[config.mk]
export PLATFORM = asap7
export DESIGN_NAME = regsrc_pipe_sel_flat
export DESIGN_NICKNAME = d
export VERILOG_FILES = /design/src/rtl/regsrc_pipe_sel_if.sv /design/src/rtl/regsrc_pipe_sel.sv /design/src/flat_wrapper.sv
export SDC_FILE = /design/constraint.sdc
export NUM_CORES = 1
export LEC_CHECK = 0
export BUFFER_PORTS_ARGS = -buffer_cell BUFx4_ASAP7_75t_R
export CORE_AREA = 1 1 13.5 13.7
export CORNER = TC
export DETAILED_ROUTE_END_ITERATION = 10
export DIE_AREA = 0 0 14.5 14.7
export GPL_TIMING_DRIVEN = 0
export PLACE_DENSITY = 0.88
export SLEW_MARGIN = 20
export SYNTH_ARGS = -nofsm -noshare
export SYNTH_HDL_FRONTEND = slang
export SYNTH_SLANG_ARGS = --single-unit
[constraint.sdc]
# times in ps, capacitances in fF
create_clock -name clk -period 440 [get_ports clk]
set_clock_uncertainty 5 [all_clocks]
set_input_delay 44 -clock clk [delete_from_list [all_inputs] [get_ports clk]]
set_output_delay 44 -clock clk [all_outputs]
set_load 2 [all_outputs]
[src/rtl/regsrc_pipe_sel_if.sv]
// Write-data handshake bundle between an upstream selector client, regsrc_pipe_sel
// and the register-file write port.
interface regsrc_pipe_sel_if #(
  parameter int DATA_W = 32,
  parameter int N_SRC  = 8,
  parameter int SEL_W  = 3,
  parameter int ADDR_W = 5
);
  logic                    in_valid;
  logic                    in_ready;
  logic [SEL_W-1:0]        sel;
  logic [N_SRC*DATA_W-1:0] data_in;
  logic [ADDR_W-1:0]       dest_addr;
  logic                    out_valid;
  logic                    out_ready;
  logic [DATA_W-1:0]       out_data;
  logic [ADDR_W-1:0]       out_addr;
  logic                    sel_err;
  logic                    err_clr;

  modport master (
    output in_valid, sel, data_in, dest_addr, out_ready, err_clr,
    input  in_ready, out_valid, out_data, out_addr, sel_err
  );

  modport slave (
    input  in_valid, sel, data_in, dest_addr, out_ready, err_clr,
    output in_ready, out_valid, out_data, out_addr, sel_err
  );
endinterface

[src/rtl/regsrc_pipe_sel.sv]
// Registered register-file write-data source selector with a one-entry skid buffer
// (two-deep FIFO) and a sticky illegal-select flag.
module regsrc_pipe_sel #(
  parameter int          DATA_W    = 32,
  parameter int          N_SRC     = 8,
  parameter int          SEL_W     = 3,
  parameter int          ADDR_W    = 5,
  parameter int unsigned CONST_VAL = 227
) (
  input  logic             clk,
  input  logic             reset_n,
  regsrc_pipe_sel_if.slave bus
);

  localparam logic [DATA_W-1:0] CONST_W = DATA_W'(CONST_VAL);

  typedef enum logic [1:0] {EMPTY, ONE, FULL} state_t;

  state_t state_q, state_nxt;

  logic              in_rdy_q;
  logic              sel_err_q;
  logic              acc_p0;
  logic              ill_p0;
  logic [DATA_W-1:0] new_data_p0;
  logic              load_out, load_skid, skid_to_out;

  logic [DATA_W-1:0] out_data_p1, skid_data_p1;
  logic [ADDR_W-1:0] out_addr_p1, skid_addr_p1;

  // Slot 0 and any index past the last slot both yield the constant.
  function automatic logic [DATA_W-1:0] pick(input logic [SEL_W-1:0]        s,
                                             input logic [N_SRC*DATA_W-1:0] d);
    logic [DATA_W-1:0] v;
    v = CONST_W;
    for (int k = 0; k < N_SRC; k++) begin
      if (k != 0 && int'(s) == k) v = d[k*DATA_W +: DATA_W];
    end
    return v;
  endfunction

  function automatic logic illegal(input logic [SEL_W-1:0] s);
    return int'(s) >= N_SRC;
  endfunction

  // Stage p0: selection evaluated on the accepted request
  assign acc_p0      = bus.in_valid & bus.in_ready;
  assign ill_p0      = illegal(bus.sel);
  assign new_data_p0 = pick(bus.sel, bus.data_in);

  always_comb begin
    state_nxt   = state_q;
    load_out    = 1'b0;
    load_skid   = 1'b0;
    skid_to_out = 1'b0;
    case (state_q)
      EMPTY: begin
        if (acc_p0) begin
          load_out  = 1'b1;
          state_nxt = ONE;
        end
      end
      ONE: begin
        if (acc_p0) begin
          if (bus.out_ready) begin
            load_out = 1'b1;
          end else begin
            load_skid = 1'b1;
            state_nxt = FULL;
          end
        end else if (bus.out_ready) begin
          state_nxt = EMPTY;
        end
      end
      FULL: begin
        if (bus.out_ready) begin
          skid_to_out = 1'b1;
          state_nxt   = ONE;
        end
      end
      default: state_nxt = EMPTY;
    endcase
  end

  always_ff @(posedge clk or negedge reset_n) begin
    if (!reset_n) begin
      state_q   <= EMPTY;
      in_rdy_q  <= 1'b1;
      sel_err_q <= 1'b0;
    end else begin
      state_q  <= state_nxt;
      in_rdy_q <= (state_nxt != FULL);
      if (acc_p0 && ill_p0) begin
        sel_err_q <= 1'b1;
      end else if (bus.err_clr) begin
        sel_err_q <= 1'b0;
      end
    end
  end

  // Stage p1: output register, cleared by reset so nothing stale is presented
  always_ff @(posedge clk or negedge reset_n) begin
    if (!reset_n) begin
      out_data_p1 <= '0;
      out_addr_p1 <= '0;
    end else if (load_out) begin
      out_data_p1 <= new_data_p0;
      out_addr_p1 <= bus.dest_addr;
    end else if (skid_to_out) begin
      out_data_p1 <= skid_data_p1;
      out_addr_p1 <= skid_addr_p1;
    end
  end

  always_ff @(posedge clk) begin
    if (load_skid) begin
      skid_data_p1 <= new_data_p0;
      skid_addr_p1 <= bus.dest_addr;
    end
  end

  // in_ready comes from a register; reset_n only masks it while reset is held.
  assign bus.in_ready  = in_rdy_q & reset_n;
  assign bus.out_valid = (state_q != EMPTY);
  assign bus.out_data  = out_data_p1;
  assign bus.out_addr  = out_addr_p1;
  assign bus.sel_err   = sel_err_q;

endmodule
[src/flat_wrapper.sv]
// flat-port wrapper written by rule: the top's interface ports become plain ports
module regsrc_pipe_sel_flat 
#(
  parameter int          DATA_W    = 32,
  parameter int          N_SRC     = 8,
  parameter int          SEL_W     = 3,
  parameter int          ADDR_W    = 5,
  parameter int unsigned CONST_VAL = 227
)
  (clk, reset_n, bus_in_valid, bus_sel, bus_data_in, bus_dest_addr, bus_out_ready, bus_err_clr, bus_in_ready, bus_out_valid, bus_out_data, bus_out_addr, bus_sel_err);
  regsrc_pipe_sel_if #(.DATA_W(DATA_W), .N_SRC(N_SRC), .SEL_W(SEL_W), .ADDR_W(ADDR_W)) bus_i ();
  input  logic clk;
  input  logic reset_n;
  input wire logic [$bits(bus_i.in_valid)-1:0] bus_in_valid;
  input wire logic [$bits(bus_i.sel)-1:0] bus_sel;
  input wire logic [$bits(bus_i.data_in)-1:0] bus_data_in;
  input wire logic [$bits(bus_i.dest_addr)-1:0] bus_dest_addr;
  input wire logic [$bits(bus_i.out_ready)-1:0] bus_out_ready;
  input wire logic [$bits(bus_i.err_clr)-1:0] bus_err_clr;
  output wire logic [$bits(bus_i.in_ready)-1:0] bus_in_ready;
  output wire logic [$bits(bus_i.out_valid)-1:0] bus_out_valid;
  output wire logic [$bits(bus_i.out_data)-1:0] bus_out_data;
  output wire logic [$bits(bus_i.out_addr)-1:0] bus_out_addr;
  output wire logic [$bits(bus_i.sel_err)-1:0] bus_sel_err;
  assign bus_i.in_valid = bus_in_valid;
  assign bus_i.sel = bus_sel;
  assign bus_i.data_in = bus_data_in;
  assign bus_i.dest_addr = bus_dest_addr;
  assign bus_i.out_ready = bus_out_ready;
  assign bus_i.err_clr = bus_err_clr;
  assign bus_in_ready = bus_i.in_ready;
  assign bus_out_valid = bus_i.out_valid;
  assign bus_out_data = bus_i.out_data;
  assign bus_out_addr = bus_i.out_addr;
  assign bus_sel_err = bus_i.sel_err;
  regsrc_pipe_sel #(.DATA_W(DATA_W), .N_SRC(N_SRC), .SEL_W(SEL_W), .ADDR_W(ADDR_W), .CONST_VAL(CONST_VAL)) u_core (.clk(clk), .reset_n(reset_n), .bus(bus_i));
endmodule
# After elaboration in Yosys (flattened, before gate mapping)
# Cells that the tools add are included.
# op_classes
bitwise_logic,2
add_sub_neg,0
muxes,25
shifts,0
n_eq_ne,10
div_mod_pow,0
order_cmp,0
n_mul,0
n_reduce_logical,3
# ops
operator,n
32-bit two-way mux,9
"3-bit equality test, second input constant",4
2-bit two-way mux,5
5-bit two-way mux,2
1-bit two-way mux,7
"3-bit by 2-bit equality test with 1-bit output, second input constant",2
2-bit case mux with 3 select lines,1
2-bit nonzero test,2
"3-bit by 1-bit equality test with 1-bit output, second input constant",1
1-bit AND,2
"2-bit by 1-bit equality test with 1-bit output, second input constant",1
"2-bit equality test, second input constant",1
2-bit logical NOT,1
"2-bit inequality test, second input constant",1
1-bit case mux with 2 select lines,1
# word_totals
reg_bits,77
n_memories,0
inputBits,269
latchBits,0
word_cells,46
out_inout_bits,40
ramBits,0
rom_bits,0

# Logic depth before layout (Yosys ltp)
# Gate-level depths: netlist of run 1.
# depth
ltp_word,9
mapped_depth,7
mapped_depth_nobuf,5

# Least setup slack after synthesis of run 1
# Ideal clock, no wire load.
# synth_timing
path_kind,register -> register
startpoint,register u_core.in_rdy_q
endpoint,register u_core.out_addr_p1[4] (netlist: u_core.bus.out_addr[4])
n_path_buf,3
synth_period_minus_slack_ps,272.5
path_slack_ps,167.5
t_required_ps,413.6
setup_ps,21.4
arrival_ps,246.1
stages_incl_launch_ff,8
path_cell_list,DFFASRHQNx1 -> INVx1 -> AND4x1 -> BUFx2 -> OA21x2 -> BUFx2 -> BUFx2 -> AO221x1
# synth_between
elab_chain_len,5
elab_cells_between_ends,7
classes_between,4 x mux; 2 x bitwise; 1 x reduce/logical
# synth_rtl
item,line_no,text
from (decl),regsrc_pipe_sel.sv:21,logic in_rdy_q;
from (signal assigned),regsrc_pipe_sel.sv:92,in_rdy_q <= (state_nxt != FULL);
1-bit AND (*),regsrc_pipe_sel.sv:123,assign bus.in_ready = in_rdy_q & reset_n;
1-bit AND (*),regsrc_pipe_sel.sv:47,assign acc_p0 = bus.in_valid & bus.in_ready;
1-bit two-way mux (on tied branches),"regsrc_pipe_sel.sv:64, regsrc_pipe_sel.sv:58",
1-bit case mux with 2 select lines (*),regsrc_pipe_sel.sv:56,case (state_q)
5-bit two-way mux or 2-bit nonzero test (tied branches),--,
to (signal assigned),regsrc_pipe_sel.sv:108,out_addr_p1 <= bus.dest_addr;
to (signal assigned),regsrc_pipe_sel.sv:111,out_addr_p1 <= skid_addr_p1;
to (decl),regsrc_pipe_sel.sv:29,"logic [ADDR_W-1:0] out_addr_p1, skid_addr_p1;"
# Every way passes the cells marked *; elsewhere a longest branch is shown, timed or not.
# A chain may end at the register's enable or synchronous reset.

# Worst setup path after layout of run 1
# Ends and elaborated chain as after synthesis.

==> results of run 1 <==
==> per-stage QoR <==
step / hold WS (ps) / area (um^2) / setup slack [ps] / cells
after global routing: 0.791 / 114 / 128 / 1075
after CTS: 3.32 / 114 / 139 / 1075
after floorplan: 12.3 / 80.9 / 168 / 692
after detailed placement: 56.6 / 111 / 97.7 / 1057
after global placement: 55.8 / 111 / 96.7 / 1057
final: 3.43 / 114 / 136 / 1075
==> worst min path at each step <==
stage | depth (start not counted) | end | startpoint | slack, ps
6_report | 2 | u_core.bus.out_data[14] | reset_n | 3
3_3_place_gp | 2 | u_core.state_q[1] | bus_out_ready | 56
4_1_cts | 3 | u_core.state_q[1] | bus_out_ready | 3
2_1_floorplan | 0 | u_core.in_rdy_q | reset_n | 12
5_1_grt | 2 | u_core.skid_addr_p1[0] | bus_dest_addr[0] | 0.8
3_5_place_dp | 2 | u_core.state_q[1] | bus_out_ready | 57
==> registers in the layout (all words and copies together), names as in the netlist <==
register,count
u_core.bus.out_data,32
u_core.bus.out_addr,5
u_core.skid_data_p1,32
u_core.in_rdy_q,1
u_core.state_q,2
u_core.skid_addr_p1,5
==> power groups by stage <==
| stage | Combinational [mW] | Sequential [mW] | Clock (mW) |
|---|---|---|---|
| 6_report | 0.417 | 0.373 | 0.160 |
| 5_1_grt | 0.434 | 0.377 | 0.166 |
| 4_1_cts | 0.418 | 0.374 | 0.159 |
| 3_5_place_dp | 0.416 | 0.381 | 0 |
| 3_3_place_gp | 0.412 | 0.380 | 0 |
| 2_1_floorplan | 0.271 | 0.377 | 0 |
==> area by class of cell <==
class	instances	area [um^2]
clock inverters	3	0.262
flip-flops and latches	77	26.0
well taps	92	2.68
clock buffers	13	1.85
fillers	846	41.2
tie cells	41	1.79
inverters	53	2.32
plain buffers	63	4.83
multi-input cells	458	46.1
repair buffers	275	28.0
==> layer usage <==
layer  GRT usage  share of wire
M5        0.0734          0.093
M6             0              0
M4        0.0690           0.17
M7             0              0
M2         0.272           0.29
M3         0.270           0.45
==> cells by family (layout without fill, tap and decap cells) <==
logic type             count (synthesis)  after routing
other                                  2             41
buffers and inverters                116            407
AO/OA/AOI/OAI                        299            299
AND/OR/NAND/NOR                      159            159
flip-flops                            77             77
==> placed cells by master, fill, tap and decap left out, drive strengths merged, types with 37 or more instances in the layout <==
cell	instances
AND2	63
AO21	155
BUF	351
DFFASRHQN	40
DFFHQN	37
INV	56
NAND2	59
OA21	38
OA211	56
TIEHI	40
==> worst max-delay path: stages, from the launching register on <==
cell and delay [ps]:
DFFASRHQNx1 67, INVx1 16, AND4x1 32, BUFx2 32
OA21x2 26, BUFx2 34, BUFx2 42, AO221x1 34
==> timing repair <==
item,4_1_cts,5_1_grt
setup buffers,0,0
hold buffers,2,0
hold endpoints to repair,41,0
==> metrics.csv, run 1 <==
metric;value;unit
reg2reg_slack;136;ps
cts_tree;done;
grt_max_degree;44;
rsz0062_at_grt;no;
power.total;0.950;mW
p_leak;97.5;nW
cts_max_path_buffers;2;
finalHoldViolCount;0;
start_util;0.511;
grt_overflow;0;
synthXorXnorAreaFrac;0;
root_buffer;BUFx4;
power.density;8350;nW/um^2
synth_cell_types;28;
seq_power_share;0.393;
cp_max_fo;10;
synth_fa_ha_area_frac;0;
cts_made_buffers;9;
clock.fmax;3.29;GHz
synth_seq_cells;77;
synth_area_leaders;DFFASRHQNx1 19%, AO21x1 17%, DFFHQNx1 14%, OA211x2 8.2%, AND2x2 7.0%;
dp_hpwl;2070;um
fp.dieH;14.7;um
cp.required;484;ps
grt_pass1_wl;3720;um
crit_path_end_kind;flip-flop;
p_clk_frac;0.168;
route.layer.m2.wl;702;um
routed-via-count;7843;
syn_avg_cell_area;0.121;um^2
yosysWarnings;1;
maxSlewViolCount;0;
synth-async-reset-ratio;0.519;
r2r_start;u_core.in_rdy_q;
port_buffers;273;
die-area;213;um^2
synth-compound-area-share;0.402;
die_w;14.5;um
fin_crit_sh;0.690;
synth_most_common_cell;AO21x1;
final-setup-viol-count;0;
antenna_cells;0;
synthTopCellsByCount;155 x AO21x1, 63 x AND2x2, 59 x NAND2x1;
critPathLaunchType;flip-flop;
synth_area;79.2;um^2
gp_congestion;0.582;
p_sw_frac;0.299;
wire_per_inst;2.29;um
tightest_slew;111;ps
p_int;0.666;mW
synth_cells;653;
core_area;155;um^2
cp.arrival;348;ps
cts.reportedPaths.clkPinSlew;25;ps
r2r_cells;7;
cp-endpoint;u_core.bus.out_addr[4];
fin_nets;1247;
critical_path_class;flip-flop to flip-flop;
maxCapViolCount;0;
syn_to_final_growth;43.6;%
synth-simple-area-share;0.179;
finalWirelength;2460;um
grt_usage;0.139;
ioPinCount;309;
hp-class;primary input to async pin;
first_pass_iters;4;
max-slew-margin-rel;0.653;
tns;0;ps
reg2reg_to;u_core.bus.out_addr[4];
insertion_delay;64;ps
ant_nets;0;
combPwrFrac;0.439;
synth_comb_area_leader;compound AO/OA/AOI/OAI gates;
vdd_drop_max;0.00280;V
routed_via_density;7.30;
m3_length;1110;um
power.switching;0.284;mW
synth_ff_type;DFFASRHQNx1;
drive_above_1_share;0.553;
cp-startpoint;u_core.in_rdy_q;
grt_pass1_vias;7441;
status;finished clean;
cts_resized;0;
ys_seq_area_frac;0.328;
h-tree-depth;3;
row_count;46;
clkSinkCount;77;
drt_first_iter_violations;211;
drc;0;
yosysTopAreaCellShare;0.191;
dr_wl_m4;415;um
period_needed;304;ps
final_util;0.734;
synth_top_area_cell;DFFASRHQNx1;
Power figures use the tool's default switching activity.
==> run 2: changes to the inputs <==
Settings changed: CORE_AREA 1 1 13.5 13.7 to 1 1 14.6 14.8, DIE_AREA 0 0 14.5 14.7 to 0 0 15.6 15.8, PLACE_DENSITY 0.88 to 0.79.
Clock period 440 ps to 270 ps, I/O delays scaled along.
==> metrics.csv, run 2 (same netlist as run 1, synthesis figures left out) <==
metric;value;unit
ant_nets;0;
cts.reportedPaths.clkPinSlew;27;ps
final_util;0.635;
m3_length;1170;um
gp_congestion;0.592;
hp-class;primary input to flip-flop;
r2r_start;u_core.state_q[0];
r2r_cells;7;
insertion_delay;64;ps
port_buffers;273;
finalHoldViolCount;0;
grt_pass1_vias;7566;
cp.required;324;ps
reg2reg_slack;2;ps
fp.dieH;15.8;um
status;finished clean;
grt_max_degree;40;
cp-endpoint;u_core.bus.out_data[15];
dr_wl_m4;364;um
design_area;116;um^2
placedInstanceArea;112;um^2
cts_tree;done;
grt_pass1_wl;3900;um
whs;3.11;ps
rsz0062_at_grt;yes;
final_cell_count_no_fill;1105;
p_int;1.04;mW
cts_max_path_buffers;2;
routed-via-count;7949;
combPwrFrac;0.464;
layout_commonest_cell;BUFx4;
cts_made_buffers;9;
row_count;50;
h-tree-depth;3;
die-area;246;um^2
p_sw_frac;0.314;
seq_power_share;0.402;
slowest_stage;DFFASRHQNx1;
wire_per_inst;2.37;um
max-slew-margin-rel;0.428;
finalWirelength;2620;um
maxCapViolCount;0;
clkSinkCount;77;
cp_max_fo;8;
fin_nets;1269;
cpMostUsedCell;BUFx6f;
fin_crit_sh;0.993;
grt_usage;0.126;
period_needed;268;ps
first_pass_iters;4;
core_area;183;um^2
dp_hpwl;2130;um
syn_to_final_growth;46.7;%
start_util;0.433;
power.total;1.51;mW
power.switching;0.474;mW
maxSlewViolCount;0;
clock.fmax;3.73;GHz
crit_path_end_kind;flip-flop;
critical_path_class;flip-flop to flip-flop;
slowest_delay;63;ps
p_leak;101;nW
drc;0;
cp.arrival;322;ps
final_cell_mix;282 x BUFx4, 155 x AO21x1, 63 x AND2x2, 59 x BUFx2, 57 x NAND2x1;
die_w;15.6;um
routed_via_density;7.19;
vdd_drop_max;0.00490;V
reg2reg_to;u_core.bus.out_data[15];
placed_cells;1065;
power.density;13000;nW/um^2
p_clk_frac;0.135;
final-setup-viol-count;0;
root_buffer;BUFx4;
critPathLaunchType;flip-flop;
tightest_slew;183;ps
crit_chain;BUFx6f, NOR2x2, OR5x2, BUFx6f, BUFx6f, OA211x2, AO21x1;
antenna_cells;0;
grt_overflow;0;
ioPinCount;309;
drt_first_iter_violations;248;
route.layer.m2.wl;867;um
drive_above_1_share;0.568;
cp-startpoint;u_core.state_q[0];
run 2: changes by cell type in the layout (fill, tap and decap cells not counted), sizes merged:
cell,change
BUF,+18
INV,+4
run 2: what timing repair did:
| action | CTS | global route |
|---|---|---|
| hold endpoints to repair | 53 | 0 |
| setup buffers | 6 | 4 |
| endpoints found under the setup margin | 72 | 54 |
| gates cloned | 3 | 1 |
| pin swaps | 3 | 14 |
| hold buffers | 12 | 0 |
| resized for setup | 27 | 6 |
run 2: how the worst min path moves through the flow:
stage,from,to,cells past startpoint
2_1_floorplan,reset_n,u_core.in_rdy_q,0
3_3_place_gp,bus_out_ready,u_core.state_q[1],2
3_5_place_dp,bus_out_ready,u_core.state_q[1],2
4_1_cts,bus_out_ready,u_core.state_q[1],4
5_1_grt,bus_dest_addr[0],u_core.skid_addr_p1[0],3
6_report,bus_out_ready,u_core.state_q[1],4
run 2: metrics by stage:
| step | setup TNS (ps) | setup slack (ps) |
|---|---|---|
| floorplan | -24.3 | -1.24 |
| global placement | -2922 | -51.8 |
| global route | -31.5 | -3.97 |
| CTS | 0 | 0.581 |
| finish | 0 | 1.80 |
| detailed placement | -3153 | -54.5 |
run 2: cell type report:
cell class | count | area (um^2)
Sequential cell | 77 | 26.0
Timing Repair Buffer | 299 | 30.2
Clock buffer | 9 | 0.919
Clock inverter | 7 | 0.612
Multi-Input combinational cell | 458 | 46.2
Tap cell | 100 | 2.92
Buffer | 61 | 5.31
Inverter | 53 | 2.33
Tie cell | 41 | 1.79
Fill cell | 1031 | 66.7
run 2: per-layer routing:
| metal | up-vias | share of wire | global-route usage |
|---|---|---|---|
| M7 | - | 0 | 0 |
| M4 | 179 | 0.14 | 0.0598 |
| M1 | 3007 | - | - |
| M2 | 4119 | 0.33 | 0.259 |
| M6 | 0 | 0 | 0 |
| M3 | 644 | 0.45 | 0.242 |
| M5 | 0 | 0.085 | 0.0629 |
run 2: power groups by stage:
| stage | logic [mW] | clock network (mW) | registers [mW] |
|---|---|---|---|
| finish | 0.701 | 0.204 | 0.607 |
| global route | 0.732 | 0.213 | 0.615 |
| floorplan | 0.441 | 0 | 0.614 |
| global placement | 0.673 | 0 | 0.619 |
| CTS | 0.695 | 0.203 | 0.607 |
| detailed placement | 0.678 | 0 | 0.620 |
run 2: critical path: cells and delay by family, from the launching register on:
family	cells	cell delay, ps
AOI/OAI and AO/OA	2	59
and+or+nand+nor	2	61
buffers and inverters	3	72
DFF	1	63
